The PDK used here is ASAP7 with modified .lib files: the timing, capacitance and power values were changed, while the .lef, .gds and wire RC files are unchanged. All results below are for the modified .lib, and differ from what the original PDK gives.

<file path="config.mk">
export PLATFORM = asap7
export DESIGN_NAME = alu_op_sequencer
export DESIGN_NICKNAME = d
export VERILOG_FILES = /design/src/rtl/alu_op_sequencer.sv
export SDC_FILE = /design/constraint.sdc
export NUM_CORES = 1
export LEC_CHECK = 0
export BUFFER_PORTS_ARGS = -buffer_cell BUFx2_ASAP7_75t_R
export CORE_MARGIN = 1.2
export CORE_UTILIZATION = 42
export CORNER = TC
export CTS_CLUSTER_SIZE = 40
export DETAILED_ROUTE_END_ITERATION = 7
export GPL_ROUTABILITY_DRIVEN = 0
export PLACE_DENSITY_LB_ADDON = 0.1
export SYNTH_ARGS = -nofsm -noshare
export SYNTH_HDL_FRONTEND = slang
export SYNTH_SLANG_ARGS = --single-unit
export TC_NLDM_LIB_FILES = /design/modified/asap7sc7p5t_AO_RVT_TT_nldm_211120.lib /design/modified/asap7sc7p5t_INVBUF_RVT_TT_nldm_220122.lib /design/modified/asap7sc7p5t_OA_RVT_TT_nldm_211120.lib /design/modified/asap7sc7p5t_SIMPLE_RVT_TT_nldm_211120.lib /design/modified/asap7sc7p5t_SEQ_RVT_TT_nldm_220123.lib
</file>
<file path="constraint.sdc">
# times in ps, capacitances in fF
create_clock -name clk -period 1875 [get_ports clk]
set_clock_uncertainty 10 [all_clocks]
set_input_delay 562.5 -clock clk [delete_from_list [all_inputs] [get_ports clk]]
set_output_delay 562.5 -clock clk [all_outputs]
set_load 1 [all_outputs]
</file>
<file path="src/rtl/alu_op_sequencer.sv">
// alu_op_sequencer: queues ALU commands and issues one per cycle
// to the register-file/ALU datapath, returning the zero flag.
module alu_op_sequencer #(
  parameter int DEPTH = 4,
  parameter int CNT_W = 16
) (
  input  logic             clk,
  input  logic             rst,
  input  logic             cmd_valid,
  output logic             cmd_ready,
  input  logic [2:0]       cmd_op,
  input  logic [4:0]       cmd_rd,
  input  logic [4:0]       cmd_rs1,
  input  logic [4:0]       cmd_rs2,
  output logic [4:0]       rr1,
  output logic [4:0]       rr2,
  output logic [4:0]       wr,
  output logic             rw,
  output logic [3:0]       ctl,
  input  logic             zero,
  output logic             resp_valid,
  input  logic             resp_ready,
  output logic             resp_zero,
  output logic [2:0]       resp_op,
  output logic             err,
  output logic [CNT_W-1:0] op_count
);

  localparam int AW = (DEPTH > 1) ? $clog2(DEPTH) : 1;
  localparam logic [AW:0] CNT_FULL = (AW+1)'(DEPTH);

  typedef enum logic [1:0] {
    IDLE,
    EXEC,
    HOLD
  } state_t;

  typedef struct packed {
    logic [2:0] op;
    logic [4:0] rd;
    logic [4:0] rs1;
    logic [4:0] rs2;
  } cmd_t;

  cmd_t          mem [DEPTH];
  cmd_t          head;
  logic [AW-1:0] wptr, rptr;
  logic [AW:0]   count, count_nxt;
  logic          live;
  logic          push, pop;
  logic          legal, blocked, fire, load;
  state_t        state, state_nxt;

  assign head      = mem[rptr];
  assign cmd_ready = live && (count != CNT_FULL);
  assign push      = cmd_valid && cmd_ready;
  assign legal     = (head.op <= 3'd4);
  assign blocked   = resp_valid && !resp_ready && legal;
  assign fire      = (state == EXEC) && !blocked;
  assign pop       = fire;
  assign load      = fire && legal;
  assign count_nxt = count + (AW+1)'(push) - (AW+1)'(pop);

  // Command storage; contents need no reset, pointers guard them
  always_ff @(posedge clk) begin
    if (push) mem[wptr] <= {cmd_op, cmd_rd, cmd_rs1, cmd_rs2};
  end

  // FIFO pointers, occupancy and post-reset ready enable
  always_ff @(posedge clk or negedge rst) begin
    if (!rst) begin
      wptr  <= '0;
      rptr  <= '0;
      count <= '0;
      live  <= 1'b0;
    end else begin
      live  <= 1'b1;
      count <= count_nxt;
      if (push) wptr <= wptr + AW'(1);
      if (pop)  rptr <= rptr + AW'(1);
    end
  end

  // FSM state register
  always_ff @(posedge clk or negedge rst) begin
    if (!rst) state <= IDLE;
    else      state <= state_nxt;
  end

  // Next state and datapath drive from the head entry
  always_comb begin
    state_nxt = state;
    rr1       = 5'd0;
    rr2       = 5'd0;
    wr        = 5'd0;
    rw        = 1'b0;
    ctl       = 4'b0000;
    unique case (state)
      IDLE: begin
        if (count_nxt != '0) state_nxt = EXEC;
      end
      EXEC: begin
        if (blocked) begin
          state_nxt = HOLD;
        end else begin
          rr1 = head.rs1;
          rr2 = head.rs2;
          wr  = head.rd;
          unique case (head.op)
            3'd0: begin ctl = 4'b0010; rw = 1'b1; end
            3'd1: begin ctl = 4'b0110; rw = 1'b1; end
            3'd2: begin ctl = 4'b0000; rw = 1'b1; end
            3'd3: begin ctl = 4'b0001; rw = 1'b1; end
            3'd4: begin ctl = 4'b0110; rw = 1'b0; end
            default: begin ctl = 4'b0000; rw = 1'b0; end
          endcase
          state_nxt = (count_nxt != '0) ? EXEC : IDLE;
        end
      end
      HOLD: begin
        if (resp_ready)
          state_nxt = (count_nxt != '0) ? EXEC : IDLE;
      end
      default: state_nxt = IDLE;
    endcase
  end

  // Response register, sticky error and completion counter
  always_ff @(posedge clk or negedge rst) begin
    if (!rst) begin
      resp_valid <= 1'b0;
      resp_zero  <= 1'b0;
      resp_op    <= 3'd0;
      err        <= 1'b0;
      op_count   <= '0;
    end else begin
      if (load) begin
        resp_valid <= 1'b1;
        resp_zero  <= zero;
        resp_op    <= head.op;
        op_count   <= op_count + CNT_W'(1);
      end else if (resp_ready) begin
        resp_valid <= 1'b0;
      end
      if (fire && !legal) err <= 1'b1;
    end
  end

endmodule

</file>
<file path="asap7_excerpts/config.mk">
# From asap7/config.mk (excerpt)
# A value set with ?= is a default, which the design's own settings replace.
export DONT_USE_CELLS          = *x1p*_ASAP7* *xp*_ASAP7*
export DONT_USE_CELLS          += SDF* ICG*
export MIN_ROUTING_LAYER       ?= M2
export MIN_CLK_ROUTING_LAYER   ?= M4
export MAX_ROUTING_LAYER       ?= M7
</file>
<file path="asap7_excerpts/tech.lef">
# From asap7/lef/asap7_tech_1x_201209.lef (excerpt)
LAYER M2
  TYPE ROUTING ;
  DIRECTION HORIZONTAL ;
  WIDTH 0.018 ;
  PITCH 0.045 0.036 ;
END M2
LAYER M3
  TYPE ROUTING ;
  DIRECTION VERTICAL ;
  PITCH 0.036 ;
  WIDTH 0.018 ;
END M3
LAYER M4
  TYPE ROUTING ;
  DIRECTION HORIZONTAL ;
  PITCH 0.048 ;
  WIDTH 0.024 ;
END M4
LAYER M5
  TYPE ROUTING ;
  DIRECTION VERTICAL ;
  PITCH 0.048 ;
  WIDTH 0.024 ;
END M5
LAYER M6
  TYPE ROUTING ;
  DIRECTION HORIZONTAL ;
  PITCH 0.064 ;
  WIDTH 0.032 ;
END M6
LAYER M7
  TYPE ROUTING ;
  DIRECTION VERTICAL ;
  PITCH 0.064 ;
  WIDTH 0.032 ;
  TYPE ROUTING ;
  DIRECTION VERTICAL ;
END M7
# From asap7/lef/asap7sc7p5t_28_R_1x_220121a.lef (excerpt)
SITE asap7sc7p5t
  CLASS CORE ;
  SIZE 0.054 BY 0.270 ;
END asap7sc7p5t
</file>
<file path="asap7_excerpts/setRC.tcl">
# From asap7/setRC.tcl (excerpt)
# Resistance in kohm and capacitance in fF, per um of wire. Final timing uses extracted values instead.
set_layer_rc -layer M2 -resistance 4.62311E-02 -capacitance 1.84542E-01
set_layer_rc -layer M3 -resistance 3.63251E-02 -capacitance 1.53955E-01
set_layer_rc -layer M4 -resistance 2.03083E-02 -capacitance 1.89434E-01
set_layer_rc -layer M5 -resistance 1.93005E-02 -capacitance 1.71593E-01
set_layer_rc -layer M6 -resistance 1.18619E-02 -capacitance 1.76146E-01
set_layer_rc -layer M7 -resistance 1.25311E-02 -capacitance 1.47030E-01
set_wire_rc -signal -resistance 3.23151E-02 -capacitance 1.73323E-01
set_wire_rc -clock -resistance 5.13971E-02 -capacitance 1.44549E-01
</file>
<file path="asap7_excerpts/modified/cells.lib">
/* Modified .lib (not the original ASAP7 values) */
/* An excerpt, not the whole library; the values are the modified ones that the flow read. Cells:
   for some kinds of gate, the type with the most total area after synthesis (run 1). Some cells of
   the worst setup path after synthesis (run 1) are included. Some of that path's arcs have their
   delay table, with only the index points near the path's slews and loads. Further tables are
   examples, with their first few index points only. Units and nominal conditions, the same in each
   file, are given once. Other cells, attributes and tables are omitted. */
/* /design/modified/asap7sc7p5t_AO_RVT_TT_nldm_211120.lib (modified) */
library (asap7sc7p5t_AO_RVT_TT_nldm_211120) {
  delay_model : table_lookup;
  capacitive_load_unit (1,ff);
  leakage_power_unit : "1pW";
  time_unit : "1ps";
  voltage_unit : "1V";
  nom_voltage : 0.7;
  lu_table_template (delay_template_7x7_x1) {
    variable_1 : input_net_transition;
    variable_2 : total_output_net_capacitance;
  }
  power_lut_template (power_template_7x7_x1) {
    variable_1 : input_transition_time;
    variable_2 : total_output_net_capacitance;
  }
  cell (AO21x1_ASAP7_75t_R) {
    area : 0.08748;
    leakage_power () {
      value : 205.053;
    }
    pin (Y) {
      direction : output;
      function : "(A1 * A2) + (B)";
      max_capacitance : 46.08;
      timing () {
        related_pin : "A1";
        timing_sense : positive_unate;
        timing_type : combinational;
        cell_rise (delay_template_7x7_x1) {
          index_1 ("5, 10");
          index_2 ("0.72, 1.44, 2.88");
          values ( \
            "20.0259, 23.9565, 31.0987", \
            "21.3566, 25.2852, 32.421" \
          );
        }
      }
      internal_power () {
        related_pin : "B";
        when : "(!A1 * !A2)";
        rise_power (power_template_7x7_x1) {
          index_1 ("5, 10");
          index_2 ("0.72, 1.44");
          values ( \
            "0.0808576, 0.0841008", \
            "0.0775296, 0.0805896" \
          );
        }
      }
    }
    pin (A1) {
      direction : input;
      capacitance : 0.628308;
    }
    pin (A2) {
      direction : input;
      capacitance : 0.644123;
    }
    pin (B) {
      direction : input;
      capacitance : 0.644933;
    }
  }
}
/* /design/modified/asap7sc7p5t_INVBUF_RVT_TT_nldm_220122.lib (modified) */
library (asap7sc7p5t_INVBUF_RVT_TT_nldm_211120) {
  lu_table_template (delay_template_7x7_x1) {
    variable_1 : input_net_transition;
    variable_2 : total_output_net_capacitance;
  }
  cell (BUFx2_ASAP7_75t_R) {
    area : 0.0729;
    leakage_power () {
      value : 144.612;
    }
    pin (Y) {
      direction : output;
      function : "A";
      max_capacitance : 92.16;
      timing () {
        related_pin : "A";
        timing_sense : positive_unate;
        timing_type : combinational;
        cell_rise (delay_template_7x7_x1) {
          index_1 ("5, 10, 20");
          index_2 ("1.44, 2.88");
          values ( \
            "27.4226, 32.7915", \
            "30.3011, 35.5573", \
            "35.5323, 40.824" \
          );
        }
      }
    }
    pin (A) {
      direction : input;
      capacitance : 0.673192;
    }
  }
  cell (INVx1_ASAP7_75t_R) {
    area : 0.04374;
    leakage_power () {
      value : 72.1339;
    }
    pin (Y) {
      direction : output;
      function : "!A";
      max_capacitance : 46.08;
      timing () {
        related_pin : "A";
        timing_sense : negative_unate;
        timing_type : combinational;
        cell_rise (delay_template_7x7_x1) {
          index_1 ("5, 10");
          index_2 ("0.72, 1.44");
          values ( \
            "6.63086, 9.4476", \
            "8.35139, 11.1513" \
          );
        }
      }
    }
    pin (A) {
      direction : input;
      capacitance : 0.626127;
    }
  }
}
/* /design/modified/asap7sc7p5t_OA_RVT_TT_nldm_211120.lib (modified) */
library (asap7sc7p5t_OA_RVT_TT_nldm_211120) {
  lu_table_template (delay_template_7x7_x1) {
    variable_1 : input_net_transition;
    variable_2 : total_output_net_capacitance;
  }
  cell (OA211x2_ASAP7_75t_R) {
    area : 0.11664;
    leakage_power () {
      value : 224.993;
    }
    pin (Y) {
      direction : output;
      function : "(A1 * B * C) + (A2 * B * C)";
      max_capacitance : 92.16;
      timing () {
        related_pin : "A1";
        timing_sense : positive_unate;
        timing_type : combinational;
        cell_rise (delay_template_7x7_x1) {
          index_1 ("5, 10");
          index_2 ("1.44, 2.88");
          values ( \
            "30.2171, 35.026", \
            "31.8355, 36.6504" \
          );
        }
      }
    }
    pin (A1) {
      direction : input;
      capacitance : 0.453926;
    }
    pin (A2) {
      direction : input;
      capacitance : 0.480724;
    }
    pin (B) {
      direction : input;
      capacitance : 0.366245;
    }
    pin (C) {
      direction : input;
      capacitance : 0.376142;
    }
  }
}
/* /design/modified/asap7sc7p5t_SIMPLE_RVT_TT_nldm_211120.lib (modified) */
library (asap7sc7p5t_SIMPLE_RVT_TT_nldm_211120) {
  lu_table_template (delay_template_7x7_x1) {
    variable_1 : input_net_transition;
    variable_2 : total_output_net_capacitance;
  }
  power_lut_template (power_template_7x7_x1) {
    variable_1 : input_transition_time;
    variable_2 : total_output_net_capacitance;
  }
  cell (AND3x1_ASAP7_75t_R) {
    area : 0.08748;
    leakage_power () {
      value : 152.148;
    }
    pin (Y) {
      direction : output;
      function : "(A * B * C)";
      max_capacitance : 46.08;
      timing () {
        related_pin : "A";
        timing_sense : positive_unate;
        timing_type : combinational;
        cell_rise (delay_template_7x7_x1) {
          index_1 ("5, 10, 20");
          index_2 ("0.72, 1.44, 2.88");
          values ( \
            "25.8458, 30.309, 37.942", \
            "27.3748, 31.8939, 39.4391", \
            "30.7568, 35.1459, 42.7656" \
          );
        }
      }
    }
    pin (A) {
      direction : input;
      capacitance : 0.719501;
    }
    pin (B) {
      direction : input;
      capacitance : 0.674678;
    }
    pin (C) {
      direction : input;
      capacitance : 0.673794;
    }
  }
  cell (FAx1_ASAP7_75t_R) {
    area : 0.20412;
    leakage_power () {
      value : 250.383;
    }
    pin (CON) {
      direction : output;
      function : "(!A * !B) + (!A * !CI) + (!B * !CI)";
      max_capacitance : 46.08;
      timing () {
        related_pin : "A";
        timing_sense : negative_unate;
        timing_type : combinational;
        cell_rise (delay_template_7x7_x1) {
          index_1 ("5, 10, 20");
          index_2 ("0.72, 1.44, 2.88");
          values ( \
            "34.0013, 43.9754, 63.8146", \
            "36.8335, 46.9028, 66.7177", \
            "41.9013, 51.958, 71.8518" \
          );
        }
      }
    }
    pin (SN) {
      direction : output;
      function : "(A * B * !CI) + (A * !B * CI) + (!A * B * CI) + (!A * !B * !CI)";
      max_capacitance : 46.08;
    }
    pin (A) {
      direction : input;
      capacitance : 2.21062;
    }
    pin (B) {
      direction : input;
      capacitance : 2.41602;
    }
    pin (CI) {
      direction : input;
      capacitance : 1.8083;
    }
  }
  cell (NAND2x1_ASAP7_75t_R) {
    area : 0.08748;
    leakage_power () {
      value : 180.646;
    }
    pin (Y) {
      direction : output;
      function : "(!A) + (!B)";
      max_capacitance : 46.08;
      timing () {
        related_pin : "A";
        timing_sense : negative_unate;
        timing_type : combinational;
        cell_rise (delay_template_7x7_x1) {
          index_1 ("5, 10");
          index_2 ("0.72, 1.44");
          values ( \
            "18.2637, 23.4807", \
            "21.2828, 26.671" \
          );
        }
      }
    }
    pin (A) {
      direction : input;
      capacitance : 1.00008;
    }
    pin (B) {
      direction : input;
      capacitance : 1.00023;
    }
  }
  cell (NOR2x1_ASAP7_75t_R) {
    area : 0.08748;
    leakage_power () {
      value : 139.507;
    }
    pin (Y) {
      direction : output;
      function : "(!A * !B)";
      max_capacitance : 46.08;
      timing () {
        related_pin : "B";
        timing_sense : negative_unate;
        timing_type : combinational;
        cell_rise (delay_template_7x7_x1) {
          index_1 ("10, 20, 40");
          index_2 ("0.72, 1.44");
          values ( \
            "10.6848, 14.0023", \
            "13.5057, 17.4077", \
            "17.2432, 22.4553" \
          );
        }
        cell_fall (delay_template_7x7_x1) {
          index_1 ("5, 10");
          index_2 ("2.88, 5.76");
          values ( \
            "16.1765, 26.4845", \
            "18.0893, 28.3566" \
          );
        }
      }
      internal_power () {
        related_pin : "B";
        rise_power (power_template_7x7_x1) {
          index_1 ("5, 10");
          index_2 ("0.72, 1.44, 2.88");
          values ( \
            "0.307909, 0.313944, 0.31828", \
            "0.298148, 0.307433, 0.310009" \
          );
        }
      }
    }
    pin (A) {
      direction : input;
      capacitance : 1.22166;
    }
    pin (B) {
      direction : input;
      capacitance : 1.24096;
    }
  }
  cell (OR2x2_ASAP7_75t_R) {
    area : 0.08748;
    pin (Y) {
      direction : output;
      function : "(A) + (B)";
      max_capacitance : 92.16;
      timing () {
        related_pin : "B";
        timing_sense : positive_unate;
        timing_type : combinational;
        cell_fall (delay_template_7x7_x1) {
          index_1 ("20, 40");
          index_2 ("1.44, 2.88");
          values ( \
            "34.6986, 39.0475", \
            "42.2479, 46.6622" \
          );
        }
      }
    }
    pin (A) {
      direction : input;
      capacitance : 0.496583;
    }
    pin (B) {
      direction : input;
      capacitance : 0.510349;
    }
  }
  cell (OR3x1_ASAP7_75t_R) {
    area : 0.08748;
    leakage_power () {
      value : 210.415;
    }
    pin (Y) {
      direction : output;
      function : "(A) + (B) + (C)";
      max_capacitance : 46.08;
      timing () {
        related_pin : "C";
        timing_sense : positive_unate;
        timing_type : combinational;
        cell_fall (delay_template_7x7_x1) {
          index_1 ("20, 40, 80, 160");
          index_2 ("0.72, 1.44, 2.88, 5.76");
          values ( \
            "39.5764, 44.138, 51.6635, 64.7394", \
            "44.26, 48.8666, 56.4441, 69.4832", \
            "50.9664, 55.7686, 63.6093, 76.875", \
            "60.8928, 66.027, 74.3008, 88.0568" \
          );
        }
      }
    }
    pin (A) {
      direction : input;
      capacitance : 0.579679;
    }
    pin (B) {
      direction : input;
      capacitance : 0.542001;
    }
    pin (C) {
      direction : input;
      capacitance : 0.542281;
    }
  }
  cell (TIEHIx1_ASAP7_75t_R) {
    area : 0.04374;
    leakage_power () {
      value : 0.982053;
    }
    pin (H) {
      direction : output;
      function : "1";
    }
  }
  cell (XNOR2x2_ASAP7_75t_R) {
    area : 0.16038;
    leakage_power () {
      value : 293.306;
    }
    pin (Y) {
      direction : output;
      function : "(A * B) + (!A * !B)";
      max_capacitance : 92.16;
      timing () {
        related_pin : "A";
        timing_sense : positive_unate;
        timing_type : combinational;
        when : "B";
        cell_rise (delay_template_7x7_x1) {
          index_1 ("5, 10, 20");
          index_2 ("1.44, 2.88");
          values ( \
            "36.8678, 43.0897", \
            "38.8116, 45.0328", \
            "42.5966, 48.7971" \
          );
        }
      }
    }
    pin (A) {
      direction : input;
      capacitance : 1.16719;
    }
    pin (B) {
      direction : input;
      capacitance : 1.12842;
    }
  }
}
/* /design/modified/asap7sc7p5t_SEQ_RVT_TT_nldm_220123.lib (modified) */
library (asap7sc7p5t_SEQ_RVT_TT_nldm_220123) {
  lu_table_template (delay_template_7x7) {
    variable_1 : input_net_transition;
    variable_2 : total_output_net_capacitance;
  }
  power_lut_template (passive_power_template_7x1) {
    variable_1 : input_transition_time;
  }
  cell (DFFHQNx1_ASAP7_75t_R) {
    area : 0.2916;
    leakage_power () {
      value : 284.874;
    }
    pin (QN) {
      direction : output;
      function : "IQN";
      max_capacitance : 46.08;
      timing () {
        related_pin : "CLK";
        timing_sense : non_unate;
        timing_type : rising_edge;
        cell_rise (delay_template_7x7) {
          index_1 ("5, 10");
          index_2 ("0.72, 1.44, 2.88");
          values ( \
            "71.735, 79.1905, 91.3332", \
            "74.3753, 81.8392, 93.9845" \
          );
        }
      }
    }
    pin (CLK) {
      direction : input;
      capacitance : 0.493725;
      internal_power () {
        when : "(!D * !QN)";
        fall_power (passive_power_template_7x1) {
          index_1 ("5, 10, 20");
          values ( \
            "0.424639, 0.4221, 0.417734" \
          );
        }
      }
    }
    pin (D) {
      direction : input;
      capacitance : 0.581175;
    }
    ff (IQN,IQNN) {
      clocked_on : "CLK";
      next_state : "!D";
    }
  }
}
</file>
Results with the modified .lib:
Use of the excerpt's cells after synthesis (run 1)
Cells by type
  DFFHQNx1: count 72, area 20.995 µm²
  NOR2x1: count 81, area 7.086 µm²
  AO21x1: count 72, area 6.299 µm²
  OA211x2: count 39, area 4.549 µm²
  NAND2x1: count 42, area 3.674 µm²
  INVx1: count 69, area 3.018 µm²
  XNOR2x2: count 16, area 2.566 µm²
  BUFx2: count 27, area 1.968 µm²
  OR3x1: count 15, area 1.312 µm²
  AND3x1: count 7, area 0.612 µm²
  OR2x2: count 7, area 0.612 µm²
  FAx1: count 1, area 0.204 µm²
  TIEHIx1: count 1, area 0.044 µm²
  other types (20): count 97, area 20.252 µm²
  total: count 546, area 73.192 µm²

Cell delays on the worst setup path before layout (run 1)
No wires, ideal clock.
Launch
  path kind: input to output
  arrival at the input port: 562.5 ps
Arcs
  NOR2x1: pins B to Y, edges rise to fall, input transition 0.0 ps, fanout 4, load capacitance 3.26 fF, arc delay 15.6 ps, output arrival 578.1 ps
  OR3x1: pins C to Y, edges fall to fall, input transition 39.3 ps, fanout 6, load capacitance 4.47 fF, arc delay 63.5 ps, output arrival 641.6 ps
  OR3x1: pins C to Y, edges fall to fall, input transition 46.8 ps, fanout 4, load capacitance 2.57 fF, arc delay 56.0 ps, output arrival 697.7 ps
  OR2x2: pins B to Y, edges fall to fall, input transition 31.2 ps, fanout 2, load capacitance 2.40 fF, arc delay 41.9 ps, output arrival 739.5 ps
  NOR2x1: pins B to Y, edges fall to rise, input transition 18.8 ps, fanout 1, load capacitance 1.00 fF, arc delay 14.7 ps, output arrival 754.2 ps
End of the path
  data arrival time: 754.2 ps
  required time: 1302.5 ps
  slack: 548.3 ps

Results with the modified .lib:
==> run metrics, run 1 <==
outcome completed; vias in the first global route 4,407; Slew Limit Fails 0; clock buffer depth 2; Max Cap Violations 0; Pwr Total 356 uW; Final period util 0.787; internal reg-to-reg setup slack 958 ps; Top-Level Pins 66; Routed Wire Length 1.31 mm; first-pass GRT wire length 2.15 mm; core box area 170 um^2; Via density 6.41; Required @ worst endpoint 1303 ps; Top FF cell, synth DFFHQNx1; fmax 678 MHz; RSZ-0062 raised after global routing no; Final Critical Period 1475 ps; VDD IR max 0.889 mV; pin count of the biggest net entering global routing 72; CTS Root Cell BUFx4; Post-CTS Resized 0; CTS sink cnt 104; final setup fails 0; Unique masters post-synth 33; hold crit path type flip-flop to flip-flop; Synth warnings 1; Nets 647; Synth top area share 0.287; Final TNS setup 0 ps; CP startpoint kind flip-flop; Pre-antenna DRT Iters 4; Gate power share 0.565; Max FO, Critical Path 20; Synth Cell Area 73.2 um^2; Crit Reg-Reg Startpoint rptr[1]; Vias 4,639; CP Class flip-flop to primary output; Antenna diodes 0; LEAKAGE 0.0800 uW; clk slew on worst S/H paths 51 ps; register area share after synthesis 0.453; most numerous cell in the Yosys netlist NOR2x1; Cell Pwr Density 4340 nW/um^2; Initial DRC Count 163; Die Ht 15.6 um; Seq cells post-synth 104; Post-Syn Instances 546; fraction of layout cells with a size suffix above 1 0.295; top post-synthesis cells by area DFFHQNx1 (29%), DFFASRHQNx1 (17%), NOR2x1 (9.7%), AO21x1 (8.6%), OA211x2 (6.2%); GRT Resource Usage Total 0.0679; Die W 15.6 um; total CTS buffers 9; latest clock arrival within the worst-skew pair 119 ps; remaining antenna violation count after routing 0; Initial Util 0.430; critical path endpoint category primary output; Die Area 243 um^2; Setup Buffers After CTS 0; area leader, netlist DFFHQNx1; R2R depth 11; per-cell routed wire length 1.81 um; fraction of registers with async set/reset 0.308; hold buffer count at cts 0; Area Overhead vs Synth 12.1%; CTS H-tree depth 3; syn avg cell area 0.134 um^2; crit path capture ctl[1]; Int Pwr 207 uW; reg2reg end state[0]; grt total ovfl 0; Residual DRC 0; switching power 148 uW; Sw Ratio 0.417; critical path arrival 902 ps; final hold violation count 0; Core Rows 48; sequential share of power 0.336; placed wire-length estimate 883 um; CTS tree built; worst rel slew slack 0.277; Post-synth top cells NOR2x1 (81), AO21x1 (72), DFFHQNx1 (72); I/O Buffers 64; Tightest Pin Transition 231 ps; Clk pwr share 0.099; worst setup path startpoint rptr[1]
sequential cells by signal, indices dropped and copies added (netlist names):
register / count
state: 2
resp_valid: 1
wptr: 2
resp_zero: 1
count: 3
mem: 72
rptr: 2
err: 1
resp_op: 3
live: 1
op_count: 16
logic make-up after synthesis:
group | Yosys count | synth area share
other | 2 | 0.00120
buffers and inverters | 104 | 0.0813
DFF | 104 | 0.453
and+or+nand+nor | 165 | 0.200
adders and majority gates | 1 | 0.00279
AOI/OAI and AO/OA | 149 | 0.215
xor gates and xnor gates | 21 | 0.0468
critical path, stage by stage (launching register included):
cell and delay, ps:
DFFASRHQNx1 195, INVx1 101, OA211x2 91, OR4x1 98, NAND2x2 75, AOI21x1 90
OA211x2 93, BUFx2 38
cell type report:
class	instances	area (um^2)
Fill cell	907	88.0
Multi-Input combinational cell	336	34.0
Sequential cell	104	33.1
Timing Repair Buffer	69	5.16
Inverter	69	3.02
Tap cell	96	2.80
Tie cell	34	1.49
Clock buffer	11	1.21
Clock inverter	5	1.18
power by group through the flow:
stage | clock, uW | sequential (uW) | combinational (uW)
floorplan | 0 | 118 | 178
global placement | 0 | 122 | 200
detailed placement | 0 | 122 | 202
CTS | 36.2 | 120 | 203
global route | 38.3 | 122 | 213
finish | 35.3 | 120 | 201
how the worst min path moves through the flow:
stage                             to  depth (start not counted)       start
after floorplan           resp_op[0]                          1  resp_op[0]
after global placement    resp_op[0]                          1  resp_op[0]
after detailed placement  resp_op[0]                          1  resp_op[0]
after CTS                 resp_op[0]                          1  resp_op[0]
after global routing      resp_op[1]                          1  resp_op[1]
final                     resp_op[1]                          1  resp_op[1]
layer usage:
metal | vias to the layer above | global-route usage | routed length, um
M7 | - | 0 | 0
M5 | 0 | 0.0217 | 43
M2 | 2549 | 0.164 | 587
M3 | 154 | 0.130 | 608
M6 | 0 | 0 | 0
M4 | 54 | 0.0167 | 69
M1 | 1882 | - | -
cell usage in the layout, fill, tap and decap left out, types with 5 or more instances in the layout:
master and n:
DFFASRHQNx1 32, AND3x1 7, AND2x2 5, AO21x1 72
OR2x2 7, OR4x1 5, OR3x1 15, OA211x2 39
BUFx4 9, BUFx2 64, OA21x2 25, NOR2x1 81
XNOR2x2 16, NAND2x1 42, TIEHIx1 33, INVx1 69
DFFHQNx1 72
metrics by stage:
step	util	std cells	setup WS [ps]	area [um^2]	hold slack [ps]
3_3_place_gp	0.468	708	458	79.6	75.3
6_report	0.482	724	400	82.0	73.2
2_1_floorplan	-	578	548	74.6	71.6
5_1_grt	0.482	724	351	82.0	76.2
3_5_place_dp	0.468	708	453	79.6	75.8
4_1_cts	0.482	724	385	82.0	73.9
No activity file was read; power rests on OpenSTA's default activity.
==> run 2, diff against run 1 <==
==> constraint.sdc (replaced) <==
# times in ps, capacitances in fF
create_clock -name clk -period 1320 [get_ports clk]
set_clock_uncertainty 10 [all_clocks]
set_input_delay 396 -clock clk [delete_from_list [all_inputs] [get_ports clk]]
set_output_delay 396 -clock clk [all_outputs]
set_load 1 [all_outputs]
Results with the modified .lib:
==> run 2 against run 1 <==
Effect of this change: via count decreased by 0.43%; wire length down 1.2%; first-iteration DRC count fell by 6.1%; cell count up 0.14%; non-clock buffer count up 2; critical endpoint unchanged; largest cell class unchanged; highest routed layer unchanged.
==> run metrics, run 2 (synthesized netlist as in run 1, its figures left out) <==
Max FO, Critical Path 20; Final TNS setup 0 ps; Die Ht 15.6 um; I/O Buffers 64; Largest register FFs 72; CP Buf/Inv Count 2; LEAKAGE 0.0805 uW; Initial DRC Count 153; slowest cell delay on critical path 157 ps; final hold violation count 0; commonest non-fill, non-tap cell in the layout NOR2x1; per-cell routed wire length 1.78 um; critical path arrival 834 ps; Final Critical Period 1240 ps; Die Area 243 um^2; Placed Cells 709; clk slew on worst S/H paths 47 ps; grt total ovfl 0; CTS sink cnt 104; total CTS buffers 9; Routed Wire Length 1.29 mm; first-pass GRT wire length 2.07 mm; Top-Level Pins 66; RSZ-0062 raised after global routing no; Nets 649; latest clock arrival within the worst-skew pair 118 ps; Initial Util 0.430; Vias 4,619; outcome completed; Required @ worst endpoint 914 ps; Via density 6.37; clock buffer depth 2; Antenna diodes 0; critical path's slowest cell DFFASRHQNx1; Cell Pwr Density 6200 nW/um^2; CP startpoint kind flip-flop; CTS tree built; Top Registers mem: 72 flops, op_count: 16 flops; pin count of the biggest net entering global routing 43; Tightest Pin Transition 237 ps; fmax 806 MHz; critical path endpoint category primary output; VDD IR max 1.47 mV; GRT Resource Usage Total 0.0651; Fillers 884; Area Overhead vs Synth 12.0%; Post-CTS Resized 0; Die W 15.6 um; Core Rows 48; fraction of layout cells with a size suffix above 1 0.294; Pre-antenna DRT Iters 4; hold crit path type flip-flop to flip-flop; non-filler instance count after layout 725; worst rel slew slack 0.260; vias in the first global route 4,282; Top reg by flops mem; most frequent cells in the layout NOR2x1 (81), AO21x1 (72), DFFHQNx1 (72), INVx1 (70), BUFx2 (64); cells along the critical path INVx1 > OA211x2 > OR4x1 > NAND2x2 > AOI21x1 > OA211x2 > BUFx2; CP Class flip-flop to primary output; Slew Limit Fails 0; Max Cap Violations 0; CTS Root Cell BUFx4; critical path's top delay family compound AO/OA/AOI/OAI gates; Residual DRC 0; core box area 170 um^2; Most common cell on crit path OA211x2; remaining antenna violation count after routing 0; CTS H-tree depth 3; placed wire-length estimate 897 um; Final period util 0.940; final setup fails 0
-- run 2: cell types whose count changed in the layout (fill, tap and decap cells not counted) --
cell / change
BUFx4f: +1
BUFx3: +2
BUFx10: +2
CKINVDCx6p67: -2
INVx1: +1
INVx4: -1
BUFx24: +1
BUFx6f: -3
-- run 2: final timing paths --
| kind | start | end | slack (ps) | depth (start not counted) |
|---|---|---|---|---|
| worst max register to register | rptr[1] | state[0] | 473 | 11 |
| min in group asynchronous | rst | op_count[11] | 294 | 1 |
| worst min register to register | resp_op[1] | resp_op[1] | 73 | 1 |
| worst min-delay path | resp_op[1] | resp_op[1] | 73 | 1 |
| max in group asynchronous | rst | resp_valid | 950 | 1 |
| worst max-delay path | rptr[1] | ctl[1] | 80 | 7 |
-- run 2: layer usage --
| metal | wire length (um) | global-route usage | up-vias | share of wire |
|---|---|---|---|---|
| M7 | 0 | 0 | - | 0 |
| M6 | 0 | 0 | 0 | 0 |
| M5 | 48 | 0.0230 | 0 | 0.037 |
| M4 | 69 | 0.0175 | 56 | 0.053 |
| M3 | 603 | 0.126 | 162 | 0.47 |
| M2 | 571 | 0.152 | 2516 | 0.44 |
| M1 | - | - | 1885 | - |
-- run 2: cell type report --
class,instances,area (um^2),share of cell area
multi-input combinational,336,34.0,0.415
tap,96,2.80,0.0342
inverter,69,3.02,0.0368
clock inverter,3,0.437,0.00534
sequential,104,33.1,0.404
tie,34,1.49,0.0181
timing repair buffer,71,5.31,0.0647
clock buffer,12,1.76,0.0215
-- run 2: repair_timing --
action	in CTS	in global routing
hold endpoints to repair	0	0
hold buffers	0	0
setup buffers	0	1
endpoints found under the setup margin	0	1
-- run 2: metrics by stage --
step	utilization	hold slack, ps	power (uW)	worst slack (ps)	instance area [um^2]
6_report	0.482	73.4	508	79.8	82.0
3_5_place_dp	0.468	75.3	460	146	79.7
4_1_cts	0.481	73.3	512	6.12	81.9
5_1_grt	0.482	76.7	531	35.6	82.0
2_1_floorplan	-	71.6	420	326	74.6
3_3_place_gp	0.468	74.4	457	159	79.7
-- run 2: power by group --
group          leakage [uW]  switching [uW]  internal, uW
Clock               0.00289            32.3          20.2
Combinational        0.0500             132           153
Sequential           0.0276            43.4           127
Total                0.0805             208           300
==> run 3, diff against run 2 <==
--- a/config.mk
+++ b/config.mk
@@ -5,10 +5,12 @@
 export SDC_FILE = /design/constraint.sdc
 export NUM_CORES = 1
 export LEC_CHECK = 0
+export ABC_AREA = 1
 export BUFFER_PORTS_ARGS = -buffer_cell BUFx2_ASAP7_75t_R
 export CORE_MARGIN = 1.2
 export CORE_UTILIZATION = 42
 export CORNER = TC
+export CTS_CLUSTER_DIAMETER = 25
 export CTS_CLUSTER_SIZE = 40
 export DETAILED_ROUTE_END_ITERATION = 7
 export GPL_ROUTABILITY_DRIVEN = 0
Results with the modified .lib:
==> run 3 against run 2 <==
Effect of this change: sequential power fell by 7%; total power fell by 4.2%; non-clock buffer count fell by 1; first-iteration DRC count fell by 16%; sequential cell count did not move; sequential share of layout area rose by 1.4 points; area after synthesis fell by 3.3%; cell count fell by 3.4%; largest power group unchanged; highest routed layer unchanged.
==> run metrics, run 3 <==
register area share after synthesis 0.468; Die Area 237 um^2; register area 33.1 um^2; syn avg cell area 0.136 um^2; area of the multi-input gates 33.0 um^2; Routed Wire Length 1.30 mm; M2 Use GR 0.163; most frequent cells in the layout AO21x1 (144), NOR2x1 (108), DFFHQNx1 (72), BUFx2 (64), INVx1 (36); pin count of the biggest net entering global routing 37; CTS tree built; Fillers 847; Post-Syn Instances 520; Synth warnings 1; WHS 77.3 ps; Core Rows 47; Initial Util 0.432; I/O Buffers 64; Setup WS pre-CTS 158 ps; clock buffer depth 2; fmax 854 MHz; clk slew on worst S/H paths 45 ps; Synth Cell Area 70.8 um^2; global route hottest layer M2; Antenna diodes 0; Cell Pwr Density 6140 nW/um^2; switching power 222 uW; placed wire-length estimate 864 um; CP Class flip-flop to primary output; GR Util M3 0.136; sequential share of power 0.327; critical path endpoint category primary output; critical path arrival 766 ps; Top FF cell, synth DFFHQNx1; Pwr Total 487 uW; CP startpoint kind flip-flop; CTS sink cnt 104; CTS Root Cell BUFx4; Residual DRC 0; final setup fails 0; latest clock arrival within the worst-skew pair 118 ps; Area Overhead vs Synth 12.0%; Final Critical Period 1172 ps; Tightest Pin Transition 230 ps; core box area 164 um^2; Slew Limit Fails 0; Top-Level Pins 66; Nets 626; remaining antenna violation count after routing 0; Die W 15.4 um; Gate power share 0.569; RSZ-0062 raised after global routing no; Via density 6.52; per-cell routed wire length 1.85 um; Largest register FFs 72; fraction of registers with async set/reset 0.308; GR Layer Usage M4 0.0207; outcome completed; Post-CTS Resized 0; grt total ovfl 0; vias in the first global route 4,339; VDD IR max 1.60 mV; total CTS buffers 9; LEAKAGE 0.0779 uW; Initial DRC Count 128; Clk pwr share 0.104; Vias 4,564; Final TNS setup 0 ps; Sw Ratio 0.456; Synth top area share 0.297; fraction of layout cells with a size suffix above 1 0.190; Top reg by flops mem; GRT Resource Usage Total 0.0703; Required @ worst endpoint 914 ps; commonest non-fill, non-tap cell in the layout AO21x1; Int Pwr 265 uW; final core occ 0.484; first-pass GRT wire length 2.09 mm; Post-synth top cells AO21x1 (144), NOR2x1 (108), DFFHQNx1 (72); area leader, netlist DFFHQNx1; top post-synthesis cells by area DFFHQNx1 (30%), AO21x1 (18%), DFFASRHQNx1 (17%), NOR2x1 (13%), AOI21x1 (3.8%); Setup Buffers After CTS 0; Unique masters post-synth 30; Pre-antenna DRT Iters 3; Seq cells post-synth 104; Top Registers mem: 72 flops, op_count: 16 flops; worst rel slew slack 0.281; setup ws final 148 ps; most numerous cell in the Yosys netlist AO21x1; Die Ht 15.4 um; final hold violation count 0; Max Cap Violations 0; Final period util 0.888; CTS H-tree depth 3; Max FO, Critical Path 35; hold crit path type flip-flop to flip-flop; hold buffer count at cts 0
run 3: final cells by class:
cell class / instances / share of cell area
multi-input cells: 344 / 0.417
flip-flops and latches: 104 / 0.418
clock inverters: 1 / 0.00110
tie cells: 34 / 0.0188
repair buffers: 70 / 0.0655
clock buffers: 14 / 0.0233
well taps: 94 / 0.0346
inverters: 39 / 0.0224
run 3: per-layer routing:
metal | vias to the layer above | part of all wire | wire length [um]
M1 | 1835 | - | -
M2 | 2526 | 0.43 | 552
M3 | 163 | 0.47 | 615
M4 | 40 | 0.071 | 92
M5 | 0 | 0.026 | 34
M6 | 0 | 0 | 0
M7 | - | 0 | 0
run 3: kinds of logic after synthesis:
kind of cell | Yosys count | share of synthesized area
XOR/XNOR | 15 | 0.0340
AO/OA/AOI/OAI | 188 | 0.252
AND/OR/NAND/NOR | 140 | 0.178
adder cells (fa/ha/maj) | 1 | 0.00288
other | 2 | 0.00124
buffers and inverters | 70 | 0.0641
flip-flops | 104 | 0.468
run 3: through the flow:
| step | cell area, um^2 | instances |
|---|---|---|
| global placement | 77.4 | 685 |
| global route | 79.3 | 700 |
| detailed placement | 77.4 | 685 |
| floorplan | 72.2 | 552 |
| finish | 79.3 | 700 |
| CTS | 79.3 | 700 |
run 3: worst paths after layout:
| kind | start | to | slack [ps] | cells after the start |
|---|---|---|---|---|
| worst max-delay path | rptr[0] | rw | 148 | 8 |
| worst min-delay path | op_count[14] | op_count[14] | 77 | 1 |
| worst max register to register | rptr[0] | state[0] | 415 | 13 |
| worst min register to register | op_count[14] | op_count[14] | 77 | 1 |
| max in group asynchronous | rst | op_count[2] | 953 | 1 |
| min in group asynchronous | rst | wptr[0] | 291 | 1 |
run 3: critical path: stages (launching register included):
cell and delay, ps:
DFFASRHQNx1 115, BUFx3 111, OAI21x1 46, OAI22x1 34, AOI21x1 39, OAI21x1 101, BUFx3 108, NOR2x1 28
BUFx2 43
run 3: power by group through the flow:
stage / Combinational, uW / Sequential (uW) / Clock [uW]
finish: 277 / 159 / 50.8
global route: 293 / 162 / 54.7
CTS: 280 / 159 / 52.1
detailed placement: 279 / 162 / 0
global placement: 276 / 162 / 0
floorplan: 241 / 160 / 0
